**src/rtl/shift_seq_ctrl.sv**
```systemverilog
`default_nettype none
// ---------------------------------------------------------------------------
// shift_seq_ctrl : load/shift/capture sequencer for one WIDTH-bit shift reg.
// Optional abort port/response flag: define SHIFT_SEQ_CTRL_ABORT_EN. Rev 1.0
// ---------------------------------------------------------------------------
module shift_seq_ctrl #(
  parameter int WIDTH = 4,
  parameter int CNT_W = 3
) (
  input  logic             clk,
  input  logic             rst,
  input  logic             cmd_valid,
  output logic             cmd_ready,
  input  logic [WIDTH-1:0] cmd_data,
  input  logic             cmd_dir,
  input  logic [CNT_W-1:0] cmd_count,
  output logic             sr_load,
  output logic [WIDTH-1:0] sr_data,
  output logic             sr_shift_en,
  output logic             sr_dir,
  input  logic [WIDTH-1:0] sr_q,
  output logic             rsp_valid,
  input  logic             rsp_ready,
  output logic [WIDTH-1:0] rsp_data,
`ifdef SHIFT_SEQ_CTRL_ABORT_EN
  input  logic             abort,
  output logic             rsp_aborted,
`endif
  output logic             busy
);

  localparam logic [2:0] S_IDLE    = 3'd0;
  localparam logic [2:0] S_LOAD    = 3'd1;
  localparam logic [2:0] S_SHIFT   = 3'd2;
  localparam logic [2:0] S_CAPTURE = 3'd3;
  localparam logic [2:0] S_RESP    = 3'd4;

  localparam logic [CNT_W-1:0] CNT_MAX = CNT_W'(WIDTH);
  localparam logic [CNT_W-1:0] CNT_ONE = CNT_W'(1);

  logic [2:0]       state_q, state_d;
  logic             ready_q, ready_d;
  logic             load_q, load_d;
  logic             shift_q, shift_d;
  logic             dir_q, dir_d;
  logic [WIDTH-1:0] sdata_q, sdata_d;
  logic             ldir_q, ldir_d;
  logic [CNT_W-1:0] lcnt_q, lcnt_d;
  logic [CNT_W-1:0] cnt_q, cnt_d;
  logic             rvalid_q, rvalid_d;
  logic [WIDTH-1:0] rdata_q, rdata_d;
  logic             abt_q, abt_d;
  logic [CNT_W-1:0] w_cnt_sat;

  assign w_cnt_sat = (cmd_count > CNT_MAX) ? CNT_MAX : cmd_count;

  always_comb begin
    state_d  = state_q;
    ready_d  = ready_q;
    load_d   = 1'b0;
    shift_d  = 1'b0;
    dir_d    = dir_q;
    sdata_d  = sdata_q;
    ldir_d   = ldir_q;
    lcnt_d   = lcnt_q;
    cnt_d    = cnt_q;
    rvalid_d = rvalid_q;
    rdata_d  = rdata_q;
    abt_d    = abt_q;

    case (state_q)
      S_IDLE: begin
        ready_d = 1'b1;
        if (cmd_valid && ready_q) begin
          state_d = S_LOAD;
          ready_d = 1'b0;
          load_d  = 1'b1;
          sdata_d = cmd_data;
          ldir_d  = cmd_dir;
          lcnt_d  = w_cnt_sat;
        end
      end
      S_LOAD: begin
        if (lcnt_q == '0) begin
          state_d = S_CAPTURE;
        end else begin
          state_d = S_SHIFT;
          cnt_d   = lcnt_q;
          shift_d = 1'b1;
          dir_d   = ldir_q;
        end
      end
      S_SHIFT: begin
        // The last strobe cycle is the one in which the counter reads 1.
        cnt_d = cnt_q - CNT_ONE;
        if (cnt_q == CNT_ONE) begin
          state_d = S_CAPTURE;
        end else begin
          shift_d = 1'b1;
        end
      end
      S_CAPTURE: begin
        rdata_d  = sr_q;
        rvalid_d = 1'b1;
        state_d  = S_RESP;
      end
      S_RESP: begin
        if (rsp_ready) begin
          rvalid_d = 1'b0;
          abt_d    = 1'b0;
          ready_d  = 1'b1;
          state_d  = S_IDLE;
        end
      end
      default: begin
        state_d = S_IDLE;
      end
    endcase

`ifdef SHIFT_SEQ_CTRL_ABORT_EN
    if (abort && ((state_q == S_LOAD) || (state_q == S_SHIFT) || (state_q == S_CAPTURE))) begin
      state_d  = S_RESP;
      rdata_d  = sr_q;
      rvalid_d = 1'b1;
      abt_d    = 1'b1;
      load_d   = 1'b0;
      shift_d  = 1'b0;
      cnt_d    = '0;
    end
`endif
  end

  always_ff @(posedge clk or negedge rst) begin
    if (!rst) begin
      state_q  <= S_IDLE;
      ready_q  <= 1'b0;
      load_q   <= 1'b0;
      shift_q  <= 1'b0;
      dir_q    <= 1'b0;
      sdata_q  <= '0;
      ldir_q   <= 1'b0;
      lcnt_q   <= '0;
      cnt_q    <= '0;
      rvalid_q <= 1'b0;
      rdata_q  <= '0;
      abt_q    <= 1'b0;
    end else begin
      state_q  <= state_d;
      ready_q  <= ready_d;
      load_q   <= load_d;
      shift_q  <= shift_d;
      dir_q    <= dir_d;
      sdata_q  <= sdata_d;
      ldir_q   <= ldir_d;
      lcnt_q   <= lcnt_d;
      cnt_q    <= cnt_d;
      rvalid_q <= rvalid_d;
      rdata_q  <= rdata_d;
      abt_q    <= abt_d;
    end
  end

  assign cmd_ready   = ready_q;
  assign sr_load     = load_q;
  assign sr_data     = sdata_q;
  assign sr_shift_en = shift_q;
  assign sr_dir      = dir_q;
  assign rsp_valid   = rvalid_q;
  assign rsp_data    = rdata_q;
  assign busy        = (state_q != S_IDLE);

`ifdef SHIFT_SEQ_CTRL_ABORT_EN
  assign rsp_aborted = abt_q;
`else
  logic w_unused_abt;
  assign w_unused_abt = abt_q;
`endif

endmodule
`default_nettype wire

```
**config.mk**
```make
export PLATFORM = asap7
export DESIGN_NAME = shift_seq_ctrl
export DESIGN_NICKNAME = d
export VERILOG_FILES = /design/src/rtl/shift_seq_ctrl.sv
export SDC_FILE = /design/constraint.sdc
export NUM_CORES = 1
export LEC_CHECK = 0
export BUFFER_PORTS_ARGS = -buffer_cell BUFx2_ASAP7_75t_R
export CAP_MARGIN = 30
export CORE_MARGIN = 1
export CORE_UTILIZATION = 45
export CORNER = TC
export DETAILED_ROUTE_END_ITERATION = 6
export GPL_ROUTABILITY_DRIVEN = 1
export PLACE_DENSITY = 0.83
export SETUP_SLACK_MARGIN = 5.0
export SYNTH_ARGS = -nofsm -noshare
export SYNTH_HDL_FRONTEND = slang
export SYNTH_SLANG_ARGS = --single-unit
```
**constraint.sdc**
```tcl
# times in ps, capacitances in fF
create_clock -name clk -period 210 [get_ports clk]
set_input_delay 52.5 -clock clk [delete_from_list [all_inputs] [get_ports clk]]
set_output_delay 52.5 -clock clk [all_outputs]
set_load 2 [all_outputs]
```
==> flow_results.xml, run 1 <==
<?xml version="1.0" encoding="UTF-8"?>
<metrics>
  <group name="outcome">
    <metric name="outcome" unit="">finished with violations</metric>
    <metric name="failing_checks" unit="">negative setup slack</metric>
  </group>
  <group name="pwr">
    <metric name="power.leakage" unit="nW">18.7</metric>
    <metric name="power_density" unit="nW/um^2">36200</metric>
    <metric name="max-vdd-ir-drop" unit="uV">10300</metric>
    <metric name="total_power" unit="W">0.000903</metric>
  </group>
  <group name="logic_synthesis">
    <metric name="post_synth.cell_area_avg" unit="um^2">0.146</metric>
    <metric name="synthDominantCellAreaShare" unit="%">52.8</metric>
    <metric name="synthesized_area_fraction_occupied_by_ao_oa_aoi_and_oai_cells" unit="%">17.7</metric>
    <metric name="post_synthesis_cell_area" unit="um^2">16.5</metric>
    <metric name="part_of_the_yosys_area_used_for_sequential_elements" unit="%">52.8</metric>
    <metric name="xor_xnor_cell_area_share_of_the_yosys_netlist" unit="%">0</metric>
    <metric name="synthAdderAreaFrac" unit="%">0</metric>
    <metric name="synthTopCellsByArea" unit="">DFFASRHQNx1 (53%), INVx1 (6.6%), NOR2x1 (5.8%)</metric>
    <metric name="syn-instance-count" unit="">113</metric>
    <metric name="post_synth_and_or_nand_nor_area_fraction" unit="%">17.9</metric>
    <metric name="synth_comb_area_leader" unit="">simple AND/OR/NAND/NOR gates</metric>
    <metric name="post_synth_num_cell_types" unit="">23</metric>
    <metric name="yosysWarningCount" unit="">1</metric>
    <metric name="synth_largest_area_cell" unit="">DFFASRHQNx1</metric>
    <metric name="synth-seq-cells" unit="">23</metric>
  </group>
  <group name="floorplanning">
    <metric name="chipHeight" unit="um">8.06</metric>
    <metric name="fp.coreArea" unit="um^2">35.6</metric>
    <metric name="floorplan.initialDensity" unit="%">46.4</metric>
    <metric name="top_level_ports" unit="">30</metric>
    <metric name="die_area" unit="um^2">64.9</metric>
    <metric name="fp.dieW" unit="um">8.06</metric>
    <metric name="placement_rows" unit="">22</metric>
  </group>
  <group name="critical_path">
    <metric name="cp-start-kind" unit="">flop</metric>
    <metric name="critical_path_peak_fanout" unit="">3</metric>
    <metric name="crit_path_max_incr_delay" unit="ps">70</metric>
    <metric name="path_class" unit="">flop to primary output</metric>
    <metric name="crit_slowest_cell" unit="">DFFASRHQNx1</metric>
    <metric name="worstPathRequired" unit="ps">158</metric>
    <metric name="reg2reg_setup_slack" unit="ps">-13</metric>
    <metric name="critical_path.endpoint_type" unit="">primary output</metric>
    <metric name="worst-endpoint-arrival" unit="ps">193</metric>
    <metric name="timing.reg2reg.worst_path_depth" unit="">6</metric>
    <metric name="crit_path_cell_trace" unit="">AND3x1, BUFx3, INVx2, BUFx6f</metric>
  </group>
  <group name="grt">
    <metric name="grt_first_pass_wirelength" unit="um">540</metric>
    <metric name="groute.usage.overall" unit="%">6.50</metric>
    <metric name="grt_max_degree" unit="">24</metric>
    <metric name="first_global_vias" unit="">1271</metric>
    <metric name="globalRouteOverflowTotal" unit="">0</metric>
  </group>
  <group name="routing">
    <metric name="detail_route.first_pass.iterations" unit="">4</metric>
    <metric name="detail_route.drc_violations" unit="">0</metric>
    <metric name="drt.antenna.violating_nets" unit="">0</metric>
    <metric name="total_length_of_routed_wires" unit="um">325</metric>
    <metric name="drt-wirelength-per-cell" unit="um">1.34</metric>
    <metric name="drtIter0Drc" unit="">11</metric>
    <metric name="num_vias" unit="">1257</metric>
    <metric name="avgViaCountPerCell" unit="">5.19</metric>
  </group>
  <group name="timing">
    <metric name="slew_viol_final" unit="">0</metric>
    <metric name="worst_slew_pin_slew" unit="ps">96.2</metric>
    <metric name="finalClockSkew" unit="ps">5.10</metric>
    <metric name="min_period_over_period" unit="%">117</metric>
    <metric name="timing.final.setup_violations" unit="">16</metric>
    <metric name="final_critical_path_setup_slack" unit="ps">-35.8</metric>
    <metric name="timing.slew.headroom" unit="%">69.9</metric>
    <metric name="unrepaired_setup_endpoints_after_global_routing" unit="">true</metric>
    <metric name="finalHoldViolations" unit="">0</metric>
    <metric name="final_period_minus_worst_setup_slack" unit="ps">246</metric>
    <metric name="final_layout_setup_total_negative_slack" unit="ps">-113</metric>
    <metric name="maximum_clock_frequency" unit="MHz">4070</metric>
  </group>
  <group name="finish">
    <metric name="finalNetCount" unit="">215</metric>
    <metric name="layout.cells.most_common_list" unit="">BUFx3 (37), DFFASRHQNx1 (23), TIEHIx1 (23), INVx1 (22), BUFx2 (20)</metric>
    <metric name="n_fill_cell" unit="">168</metric>
    <metric name="final_common_cell" unit="">BUFx3</metric>
    <metric name="antenna_cells" unit="">0</metric>
    <metric name="final_layout_size_suffix_gt1_share" unit="%">46.5</metric>
    <metric name="syn2layout_area_growth" unit="%">51.2</metric>
  </group>
  <group name="clock_tree">
    <metric name="clk_transition_reported_paths" unit="ps">40</metric>
    <metric name="clk_root_buffer_cell" unit="">BUFx2</metric>
    <metric name="cts-buffers-inserted" unit="">3</metric>
    <metric name="clock_sinks" unit="">23</metric>
    <metric name="clock_path_buffers" unit="">2</metric>
    <metric name="number_of_hold_repair_buffers_added_at_the_cts_stage" unit="">0</metric>
    <metric name="htree_num_levels" unit="">1</metric>
    <metric name="cts_tree" unit="">done</metric>
    <metric name="insertion_delay" unit="ps">49</metric>
  </group>
  <group name="job">
    <metric name="max-cap-violations" unit="">0</metric>
  </group>
  <group name="place">
    <metric name="portBuffers" unit="">29</metric>
    <metric name="hpwl" unit="um">227</metric>
    <metric name="place.gp.congestion" unit="">0.490</metric>
  </group>
  <group name="min_path">
    <metric name="worstHoldPathType" unit="">input port to asynchronous set/reset pin</metric>
  </group>
</metrics>
-- flip-flops by register name, indices dropped and copies added, names as in the netlist, 3 cells and up --
name,cells
lcnt_q,3
state_q,3
rsp_data,4
cnt_q,3
sr_data,4
-- per-layer routing --
| layer | up-vias | part of all wire [%] | track usage, % | routed length [um] |
|---|---|---|---|---|
| M7 | - | 0 | 0 | 0 |
| M6 | 0 | 0 | 0 | 0 |
| M5 | 0 | 3.4 | 2.84 | 11 |
| M4 | 17 | 9.5 | 2.64 | 31 |
| M3 | 68 | 54 | 14.2 | 177 |
| M2 | 672 | 32 | 12.1 | 105 |
| M1 | 500 | - | - | - |
-- final timing paths --
kind / from / endpoint
max: state_q[0]$_DFFE_PN0P_ / busy
min: rst / lcnt_q[2]$_DFFE_PN0P_
max reg2reg: state_q[2]$_DFFE_PN0P_ / cnt_q[0]$_DFFE_PN0P_
min reg2reg: cmd_ready$_DFFE_PN0P_ / cmd_ready$_DFFE_PN0P_
max in group asynchronous: rst / state_q[2]$_DFFE_PN0P_
min in group clk: sr_q[0] / rsp_data[0]$_DFFE_PN0P_
-- cells in the mapped netlist --
master and instances:
BUFx6f 3, AND5x1 1, NAND2x2 1, OA211x2 1, AND2x2 1, OA21x2 4, NOR2x1 11, AOI21x1 4
BUFx12f 1, NAND3x1 1, AND4x1 1, TIEHIx1 1, NAND2x1 5, AO21x2 6, NOR3x1 1, AND3x1 5
AO32x1 1, OR3x1 4, INVx1 25, BUFx2 1, OAI21x1 5, AO21x1 7, DFFASRHQNx1 23
-- cell type report --
type	count	area, um^2	area share, %
clock buffers	4	0.423	1.69
inverters	25	1.14	4.56
multi-input cells	59	6.49	26.0
flip-flops and latches	23	8.72	34.9
well taps	44	1.28	5.14
tie cells	23	1.01	4.03
repair buffers	64	5.90	23.7
-- what timing repair did --
item	in CTS	in global routing
endpoints found under the setup margin	31	33
pin swaps	8	4
endpoints found under the hold margin	0	0
gates resized for setup	30	11
cloned	3	0
setup buffers	17	3
-- where the power goes --
group / switching [W] / internal [W] / total (W)
sequential: 0.0000384 / 0.000220 / 0.000259
clock: 0.0000390 / 0.0000347 / 0.0000737
combinational: 0.000248 / 0.000323 / 0.000571
-- stage by stage --
stage                     std cells  setup WS (ps)  util, %  hold slack (ps)  area [um^2]
after floorplan                 135          -6.31        -             31.3         17.5
after global placement          217          -4.54     60.0             70.7         21.4
after detailed placement        217          -8.38     60.0             71.0         21.4
after CTS                       241          -44.0     69.0             9.99         24.6
after global routing            242          -40.7     70.1             10.8         25.0
final                           242          -35.8     70.1             9.61         25.0
-- worst max-delay path, delay by kind of cell (launching register included) --
| family | cells | cell delay [ps] |
|---|---|---|
| buf+inv | 3 | 42 |
| flops | 1 | 70 |
| simple gates | 1 | 32 |
-- cells by family after synthesis --
group | count (synthesis)
buf+inv | 30
flops | 23
simple gates | 31
other cells | 1
compound gates | 28
Note: power is estimated with default switching activity, not from simulation.
==> inputs of run 2 (changes only) <==
--- a/config.mk
+++ b/config.mk
@@ -8,12 +8,14 @@
 export BUFFER_PORTS_ARGS = -buffer_cell BUFx2_ASAP7_75t_R
 export CAP_MARGIN = 30
 export CORE_MARGIN = 1
-export CORE_UTILIZATION = 45
+export CORE_UTILIZATION = 48
 export CORNER = TC
 export DETAILED_ROUTE_END_ITERATION = 6
 export GPL_ROUTABILITY_DRIVEN = 1
-export PLACE_DENSITY = 0.83
+export GPL_TIMING_DRIVEN = 0
+export PLACE_DENSITY = 0.87
 export SETUP_SLACK_MARGIN = 5.0
+export SKIP_LAST_GASP = 1
 export SYNTH_ARGS = -nofsm -noshare
 export SYNTH_HDL_FRONTEND = slang
 export SYNTH_SLANG_ARGS = --single-unit
==> run 2 against run 1 <==
Against the previous run: the flow still finishes with violations (negative setup slack); critical path depth is 1 lower; sequential share of layout area is 1.4 points lower; maximum frequency is 6.8% higher; first-iteration DRC count is 27% higher; worst setup slack better by 16 ps; critical endpoint unchanged.
==> flow_results.xml, run 2 (synthesis gave the netlist of run 1 again) <==
<?xml version="1.0" encoding="UTF-8"?>
<metrics>
  <group name="grt">
    <metric name="groute.usage.overall" unit="%">6.93</metric>
    <metric name="globalRouteOverflowTotal" unit="">0</metric>
    <metric name="first_global_vias" unit="">1241</metric>
    <metric name="grt_first_pass_wirelength" unit="um">539</metric>
    <metric name="grt_max_degree" unit="">24</metric>
  </group>
  <group name="timing">
    <metric name="finalHoldViolations" unit="">0</metric>
    <metric name="worst_slew_pin_slew" unit="ps">103</metric>
    <metric name="final_period_minus_worst_setup_slack" unit="ps">230</metric>
    <metric name="slew_viol_final" unit="">0</metric>
    <metric name="unrepaired_setup_endpoints_after_global_routing" unit="">true</metric>
    <metric name="final_layout_setup_total_negative_slack" unit="ps">-55.0</metric>
    <metric name="final_critical_path_setup_slack" unit="ps">-20.3</metric>
    <metric name="timing.slew.headroom" unit="%">67.9</metric>
    <metric name="min_period_over_period" unit="%">110</metric>
    <metric name="finalClockSkew" unit="ps">5.46</metric>
    <metric name="maximum_clock_frequency" unit="MHz">4340</metric>
    <metric name="timing.final.setup_violations" unit="">12</metric>
  </group>
  <group name="pwr">
    <metric name="max-vdd-ir-drop" unit="uV">22200</metric>
    <metric name="power.leakage" unit="nW">21.0</metric>
    <metric name="total_power" unit="W">0.000941</metric>
    <metric name="power_density" unit="nW/um^2">36300</metric>
  </group>
  <group name="routing">
    <metric name="detail_route.first_pass.iterations" unit="">2</metric>
    <metric name="wl_m3" unit="um">183</metric>
    <metric name="drtIter0Drc" unit="">14</metric>
    <metric name="drt.antenna.violating_nets" unit="">0</metric>
    <metric name="total_length_of_routed_wires" unit="um">354</metric>
    <metric name="detail_route.drc_violations" unit="">0</metric>
    <metric name="drt-m2-wl" unit="um">118</metric>
    <metric name="num_vias" unit="">1341</metric>
    <metric name="drt-wirelength-per-cell" unit="um">1.44</metric>
    <metric name="m4WireLength" unit="um">41</metric>
    <metric name="avgViaCountPerCell" unit="">5.47</metric>
  </group>
  <group name="min_path">
    <metric name="worstHoldPathType" unit="">input port to asynchronous set/reset pin</metric>
  </group>
  <group name="clock_tree">
    <metric name="htree_num_levels" unit="">1</metric>
    <metric name="insertion_delay" unit="ps">49</metric>
    <metric name="clock_path_buffers" unit="">2</metric>
    <metric name="cts-buffers-inserted" unit="">3</metric>
    <metric name="number_of_hold_repair_buffers_added_at_the_cts_stage" unit="">0</metric>
    <metric name="cts_tree" unit="">done</metric>
    <metric name="clk_root_buffer_cell" unit="">BUFx2</metric>
    <metric name="clock_sinks" unit="">23</metric>
    <metric name="clk_transition_reported_paths" unit="ps">41</metric>
  </group>
  <group name="place">
    <metric name="place_worst_setup_slack" unit="ps">-18.6</metric>
    <metric name="hpwl" unit="um">208</metric>
    <metric name="placed_cells" unit="">206</metric>
    <metric name="portBuffers" unit="">29</metric>
    <metric name="place.gp.congestion" unit="">0.497</metric>
  </group>
  <group name="finish">
    <metric name="layout.cells.most_common_list" unit="">BUFx3 (40), DFFASRHQNx1 (23), TIEHIx1 (23), INVx1 (22), BUFx2 (20)</metric>
    <metric name="final_common_cell" unit="">BUFx3</metric>
    <metric name="final_layout_size_suffix_gt1_share" unit="%">48.3</metric>
    <metric name="layout.area.seq" unit="um^2">8.72</metric>
    <metric name="syn2layout_area_growth" unit="%">57.3</metric>
    <metric name="n_fill_cell" unit="">132</metric>
    <metric name="layout.cells.non_filler" unit="">245</metric>
    <metric name="multi_input_area" unit="um^2">6.59</metric>
    <metric name="antenna_cells" unit="">0</metric>
    <metric name="finalNetCount" unit="">220</metric>
  </group>
  <group name="floorplanning">
    <metric name="top_level_ports" unit="">30</metric>
    <metric name="fp.dieW" unit="um">7.86</metric>
    <metric name="chipHeight" unit="um">7.86</metric>
    <metric name="floorplan.initialDensity" unit="%">49.9</metric>
    <metric name="placement_rows" unit="">21</metric>
    <metric name="die_area" unit="um^2">61.8</metric>
    <metric name="fp.coreArea" unit="um^2">33.1</metric>
  </group>
  <group name="critical_path">
    <metric name="worstPathRequired" unit="ps">158</metric>
    <metric name="critical_path.endpoint" unit="">busy</metric>
    <metric name="path_class" unit="">flop to primary output</metric>
    <metric name="crit_start" unit="">state_q[2]$_DFFE_PN0P_</metric>
    <metric name="critical_path.endpoint_type" unit="">primary output</metric>
    <metric name="timing.reg2reg.worst_path_depth" unit="">5</metric>
    <metric name="critical_path_peak_fanout" unit="">2</metric>
    <metric name="reg2reg_setup_slack" unit="ps">-6</metric>
    <metric name="rr_endpoint" unit="">sr_dir$_DFFE_PN0P_</metric>
    <metric name="worst-endpoint-arrival" unit="ps">178</metric>
    <metric name="r2r-start" unit="">lcnt_q[2]$_DFFE_PN0P_</metric>
    <metric name="cp-start-kind" unit="">flop</metric>
  </group>
  <group name="job">
    <metric name="max-cap-violations" unit="">0</metric>
  </group>
  <group name="outcome">
    <metric name="failing_checks" unit="">negative setup slack</metric>
    <metric name="outcome" unit="">finished with violations</metric>
  </group>
</metrics>
-- run 2: changes by cell type in the layout (fill, tap and decap cells not counted), sizes merged --
cell and delta:
BUF +5
-- run 2: worst min-delay path by stage --
stage | from | endpoint | slack [ps] | depth (start not counted)
final | rst | ldir_q$_DFFE_PN0P_ | 11 | 1
after detailed placement | cmd_ready$_DFFE_PN0P_ | cmd_ready$_DFFE_PN0P_ | 67 | 1
after global placement | cmd_ready$_DFFE_PN0P_ | cmd_ready$_DFFE_PN0P_ | 66 | 1
after global routing | rst | sr_dir$_DFFE_PN0P_ | 11 | 1
after floorplan | rst | cmd_ready$_DFFE_PN0P_ | 31 | 0
after CTS | rst | ldir_q$_DFFE_PN0P_ | 11 | 1
-- run 2: power breakdown --
group          leakage (nW)   total, W  switching (W)  internal, W
Clock                 0.512  0.0000742      0.0000394    0.0000347
Sequential             3.98   0.000266      0.0000456     0.000220
Combinational          16.5   0.000601       0.000255     0.000346
Total                  21.0   0.000941       0.000340     0.000601
-- run 2: timing repair --
action,in CTS,in global routing
gates resized for setup,27,19
pin swaps,6,5
gates cloned,2,0
endpoints found under the setup margin,33,35
hold endpoints to repair,0,0
setup buffers,23,14
-- run 2: critical path: stages (launching register included) --
cell         delay, ps
DFFASRHQNx1         69
AND3x1              31
INVx1               10
BUFx3               19
-- run 2: per-stage QoR --
stage	util [%]	hold slack (ps)	area [um^2]
2_1_floorplan	-	31.3	17.5
3_3_place_gp	62.9	65.9	20.8
3_5_place_dp	62.9	66.9	20.8
4_1_cts	73.9	10.7	24.4
5_1_grt	78.5	11.2	26.0
6_report	78.5	10.8	26.0
-- run 2: cell type report --
cell class	instances	share of cell area, %
clock buffers	4	1.63
well taps	42	4.72
inverters	25	4.49
tie cells	23	3.87
plain buffers	3	2.13
multi-input cells	59	25.4
flip-flops and latches	23	33.6
repair buffers	66	24.2
-- run 2: metal layers --
| layer | vias to the layer above | GRT usage [%] | share of wire [%] |
|---|---|---|---|
| M5 | 0 | 1.59 | 3.1 |
| M6 | 0 | 0 | 0 |
| M4 | 15 | 2.99 | 12 |
| M7 | - | 0 | 0 |
| M3 | 80 | 14.8 | 52 |
| M1 | 510 | - | - |
| M2 | 736 | 14.5 | 33 |
==> inputs of run 3 (changes only) <==
--- a/config.mk
+++ b/config.mk
@@ -7,6 +7,7 @@
 export LEC_CHECK = 0
 export BUFFER_PORTS_ARGS = -buffer_cell BUFx2_ASAP7_75t_R
 export CAP_MARGIN = 30
+export CORE_ASPECT_RATIO = 0.9
 export CORE_MARGIN = 1
 export CORE_UTILIZATION = 48
 export CORNER = TC
==> run 3 against run 2 <==
Against the previous run: the run still ends with negative setup slack unresolved; total power decreased by 3.2%; register-to-register slack about the same; clock power fell by 22%; sequential share of layout area increased by 0.79 points; combinational power decreased by 3%.
==> flow_results.xml, run 3 (synthesis gave the netlist of run 1 again) <==
<?xml version="1.0" encoding="UTF-8"?>
<metrics>
  <group name="timing">
    <metric name="final_period_minus_worst_setup_slack" unit="ps">234</metric>
    <metric name="timing.slew.headroom" unit="%">68.8</metric>
    <metric name="whs" unit="ps">9.05</metric>
    <metric name="unrepaired_setup_endpoints_after_global_routing" unit="">true</metric>
    <metric name="worst_slew_pin_slew" unit="ps">99.7</metric>
    <metric name="finalHoldViolations" unit="">0</metric>
    <metric name="timing.final.setup_violations" unit="">12</metric>
    <metric name="final_critical_path_setup_slack" unit="ps">-24.0</metric>
    <metric name="maximum_clock_frequency" unit="MHz">4270</metric>
    <metric name="min_period_over_period" unit="%">111</metric>
    <metric name="slew_viol_final" unit="">0</metric>
    <metric name="finalClockSkew" unit="ps">5.50</metric>
  </group>
  <group name="routing">
    <metric name="drtIter0Drc" unit="">11</metric>
    <metric name="avgViaCountPerCell" unit="">5.50</metric>
    <metric name="detail_route.drc_violations" unit="">0</metric>
    <metric name="num_vias" unit="">1304</metric>
    <metric name="drt.antenna.violating_nets" unit="">0</metric>
    <metric name="total_length_of_routed_wires" unit="um">369</metric>
    <metric name="drt-wirelength-per-cell" unit="um">1.56</metric>
    <metric name="detail_route.first_pass.iterations" unit="">2</metric>
  </group>
  <group name="pwr">
    <metric name="clkPwrFrac" unit="%">6.4</metric>
    <metric name="sw_frac_of_total" unit="%">37.3</metric>
    <metric name="power.internal" unit="W">0.000572</metric>
    <metric name="power_switching" unit="W">0.000340</metric>
    <metric name="power.leakage" unit="nW">19.9</metric>
    <metric name="total_power" unit="W">0.000911</metric>
    <metric name="power_density" unit="nW/um^2">35900</metric>
    <metric name="max-vdd-ir-drop" unit="uV">9940</metric>
    <metric name="pwr-share-seq" unit="%">29.6</metric>
    <metric name="power_frac_comb" unit="%">64.0</metric>
  </group>
  <group name="finish">
    <metric name="finalNetCount" unit="">214</metric>
    <metric name="n_fill_cell" unit="">140</metric>
    <metric name="layout.area.seq" unit="um^2">8.72</metric>
    <metric name="antenna_cells" unit="">0</metric>
    <metric name="final_layout_size_suffix_gt1_share" unit="%">46.2</metric>
    <metric name="final_common_cell" unit="">BUFx3</metric>
    <metric name="layout.cells.non_filler" unit="">237</metric>
    <metric name="layout.cells.most_common_list" unit="">BUFx3 (34), DFFASRHQNx1 (23), TIEHIx1 (23), INVx1 (22), BUFx2 (21)</metric>
    <metric name="multi_input_area" unit="um^2">6.85</metric>
    <metric name="syn2layout_area_growth" unit="%">53.7</metric>
  </group>
  <group name="critical_path">
    <metric name="worstPathRequired" unit="ps">158</metric>
    <metric name="crit_start" unit="">state_q[0]$_DFFE_PN0P_</metric>
    <metric name="cp-start-kind" unit="">flop</metric>
    <metric name="r2r-start" unit="">state_q[0]$_DFFE_PN0P_</metric>
    <metric name="critical_path_peak_fanout" unit="">2</metric>
    <metric name="worst-endpoint-arrival" unit="ps">181</metric>
    <metric name="path_class" unit="">flop to primary output</metric>
    <metric name="critical_path.endpoint_type" unit="">primary output</metric>
  </group>
  <group name="clock_tree">
    <metric name="clk_root_buffer_cell" unit="">BUFx2</metric>
    <metric name="clk_transition_reported_paths" unit="ps">40</metric>
    <metric name="cts-buffers-inserted" unit="">3</metric>
    <metric name="insertion_delay" unit="ps">49</metric>
    <metric name="clock_path_buffers" unit="">2</metric>
    <metric name="cts_tree" unit="">done</metric>
    <metric name="number_of_hold_repair_buffers_added_at_the_cts_stage" unit="">0</metric>
    <metric name="htree_num_levels" unit="">1</metric>
    <metric name="clock_sinks" unit="">23</metric>
  </group>
  <group name="floorplanning">
    <metric name="die_area" unit="um^2">61.9</metric>
    <metric name="floorplan.initialDensity" unit="%">50.1</metric>
    <metric name="fp.coreArea" unit="um^2">33.0</metric>
    <metric name="fp.dieW" unit="um">8.18</metric>
    <metric name="top_level_ports" unit="">30</metric>
    <metric name="chipHeight" unit="um">7.56</metric>
    <metric name="placement_rows" unit="">20</metric>
  </group>
  <group name="grt">
    <metric name="groute.usage.overall" unit="%">7.37</metric>
    <metric name="grt_first_pass_wirelength" unit="um">573</metric>
    <metric name="globalRouteOverflowTotal" unit="">0</metric>
    <metric name="first_global_vias" unit="">1306</metric>
    <metric name="grt_max_degree" unit="">24</metric>
  </group>
  <group name="place">
    <metric name="placed_cells" unit="">204</metric>
    <metric name="portBuffers" unit="">29</metric>
    <metric name="hpwl" unit="um">215</metric>
    <metric name="place.gp.congestion" unit="">0.517</metric>
  </group>
  <group name="min_path">
    <metric name="worstHoldPathType" unit="">input port to asynchronous set/reset pin</metric>
  </group>
  <group name="outcome">
    <metric name="outcome" unit="">finished with violations</metric>
    <metric name="failing_checks" unit="">negative setup slack</metric>
  </group>
  <group name="job">
    <metric name="max-cap-violations" unit="">0</metric>
  </group>
</metrics>
run 3: cell types whose count changed in the layout (fill, tap and decap cells not counted), sizes merged:
cell	before	now
BUF	73	66
AND3	5	6
run 3: what timing repair did:
item	in CTS	in global routing
resized for setup	30	13
setup endpoints to repair	33	34
setup buffers	23	8
endpoints found under the hold margin	0	0
pin swaps	8	7
cloned	2	0
run 3: power groups by stage:
| stage | Clock (W) | Sequential (W) | Combinational (W) |
|---|---|---|---|
| after global routing | 0.0000624 | 0.000274 | 0.000605 |
| final | 0.0000582 | 0.000270 | 0.000583 |
| after CTS | 0.0000589 | 0.000269 | 0.000534 |
| after floorplan | 0 | 0.000273 | 0.000299 |
| after global placement | 0 | 0.000278 | 0.000363 |
| after detailed placement | 0 | 0.000281 | 0.000369 |
run 3: layout make-up:
type	instances	share of cell area, %
Inverter	25	4.60
Timing Repair Buffer	60	22.7
Sequential cell	23	34.4
Tap cell	40	4.60
Tie cell	23	3.97
Multi-Input combinational cell	60	27.0
Clock buffer	4	1.15
Buffer	2	1.61
run 3: metrics by stage:
stage                     instance area [um^2]  setup slack [ps]  TNS, ps  utilization, %
after floorplan                           17.5             -6.31    -51.2               -
final                                     25.4             -24.0    -56.2            77.0
after detailed placement                  20.7             -15.4     -177            63.0
after global placement                    20.7             -14.9     -151            63.0
after global routing                      25.4             -31.7     -145            77.0
after CTS                                 24.5             -35.9     -253            74.4
run 3: worst paths after layout:
| path | endpoint | slack (ps) | depth (start not counted) |
|---|---|---|---|
| hold / removal | sr_dir$_DFFE_PN0P_ | 9 | 1 |
| max in group asynchronous | rsp_data[2]$_DFFE_PN0P_ | 172 | 1 |
| setup reg to reg | cnt_q[1]$_DFFE_PN0P_ | -8 | 5 |
| hold reg to reg | sr_dir$_DFFE_PN0P_ | 69 | 2 |
| min in group clk | sr_data[0]$_DFFE_PN0P_ | 17 | 2 |
| setup / recovery | busy | -24 | 3 |
run 3: critical path, cell delays in order, from the launching register on:
cell and delay, ps:
DFFASRHQNx1 70, AND3x1 32, INVx1 10, BUFx3 19
run 3: layer usage:
layer / global-route usage (%) / routed length (um) / vias to the layer above
M7: 0 / 0 / -
M6: 0 / 0 / 0
M5: 3.23 / 16 / 0
M4: 2.66 / 34 / 21
M3: 15.8 / 190 / 81
M2: 14.6 / 128 / 702
M1: - / - / 500
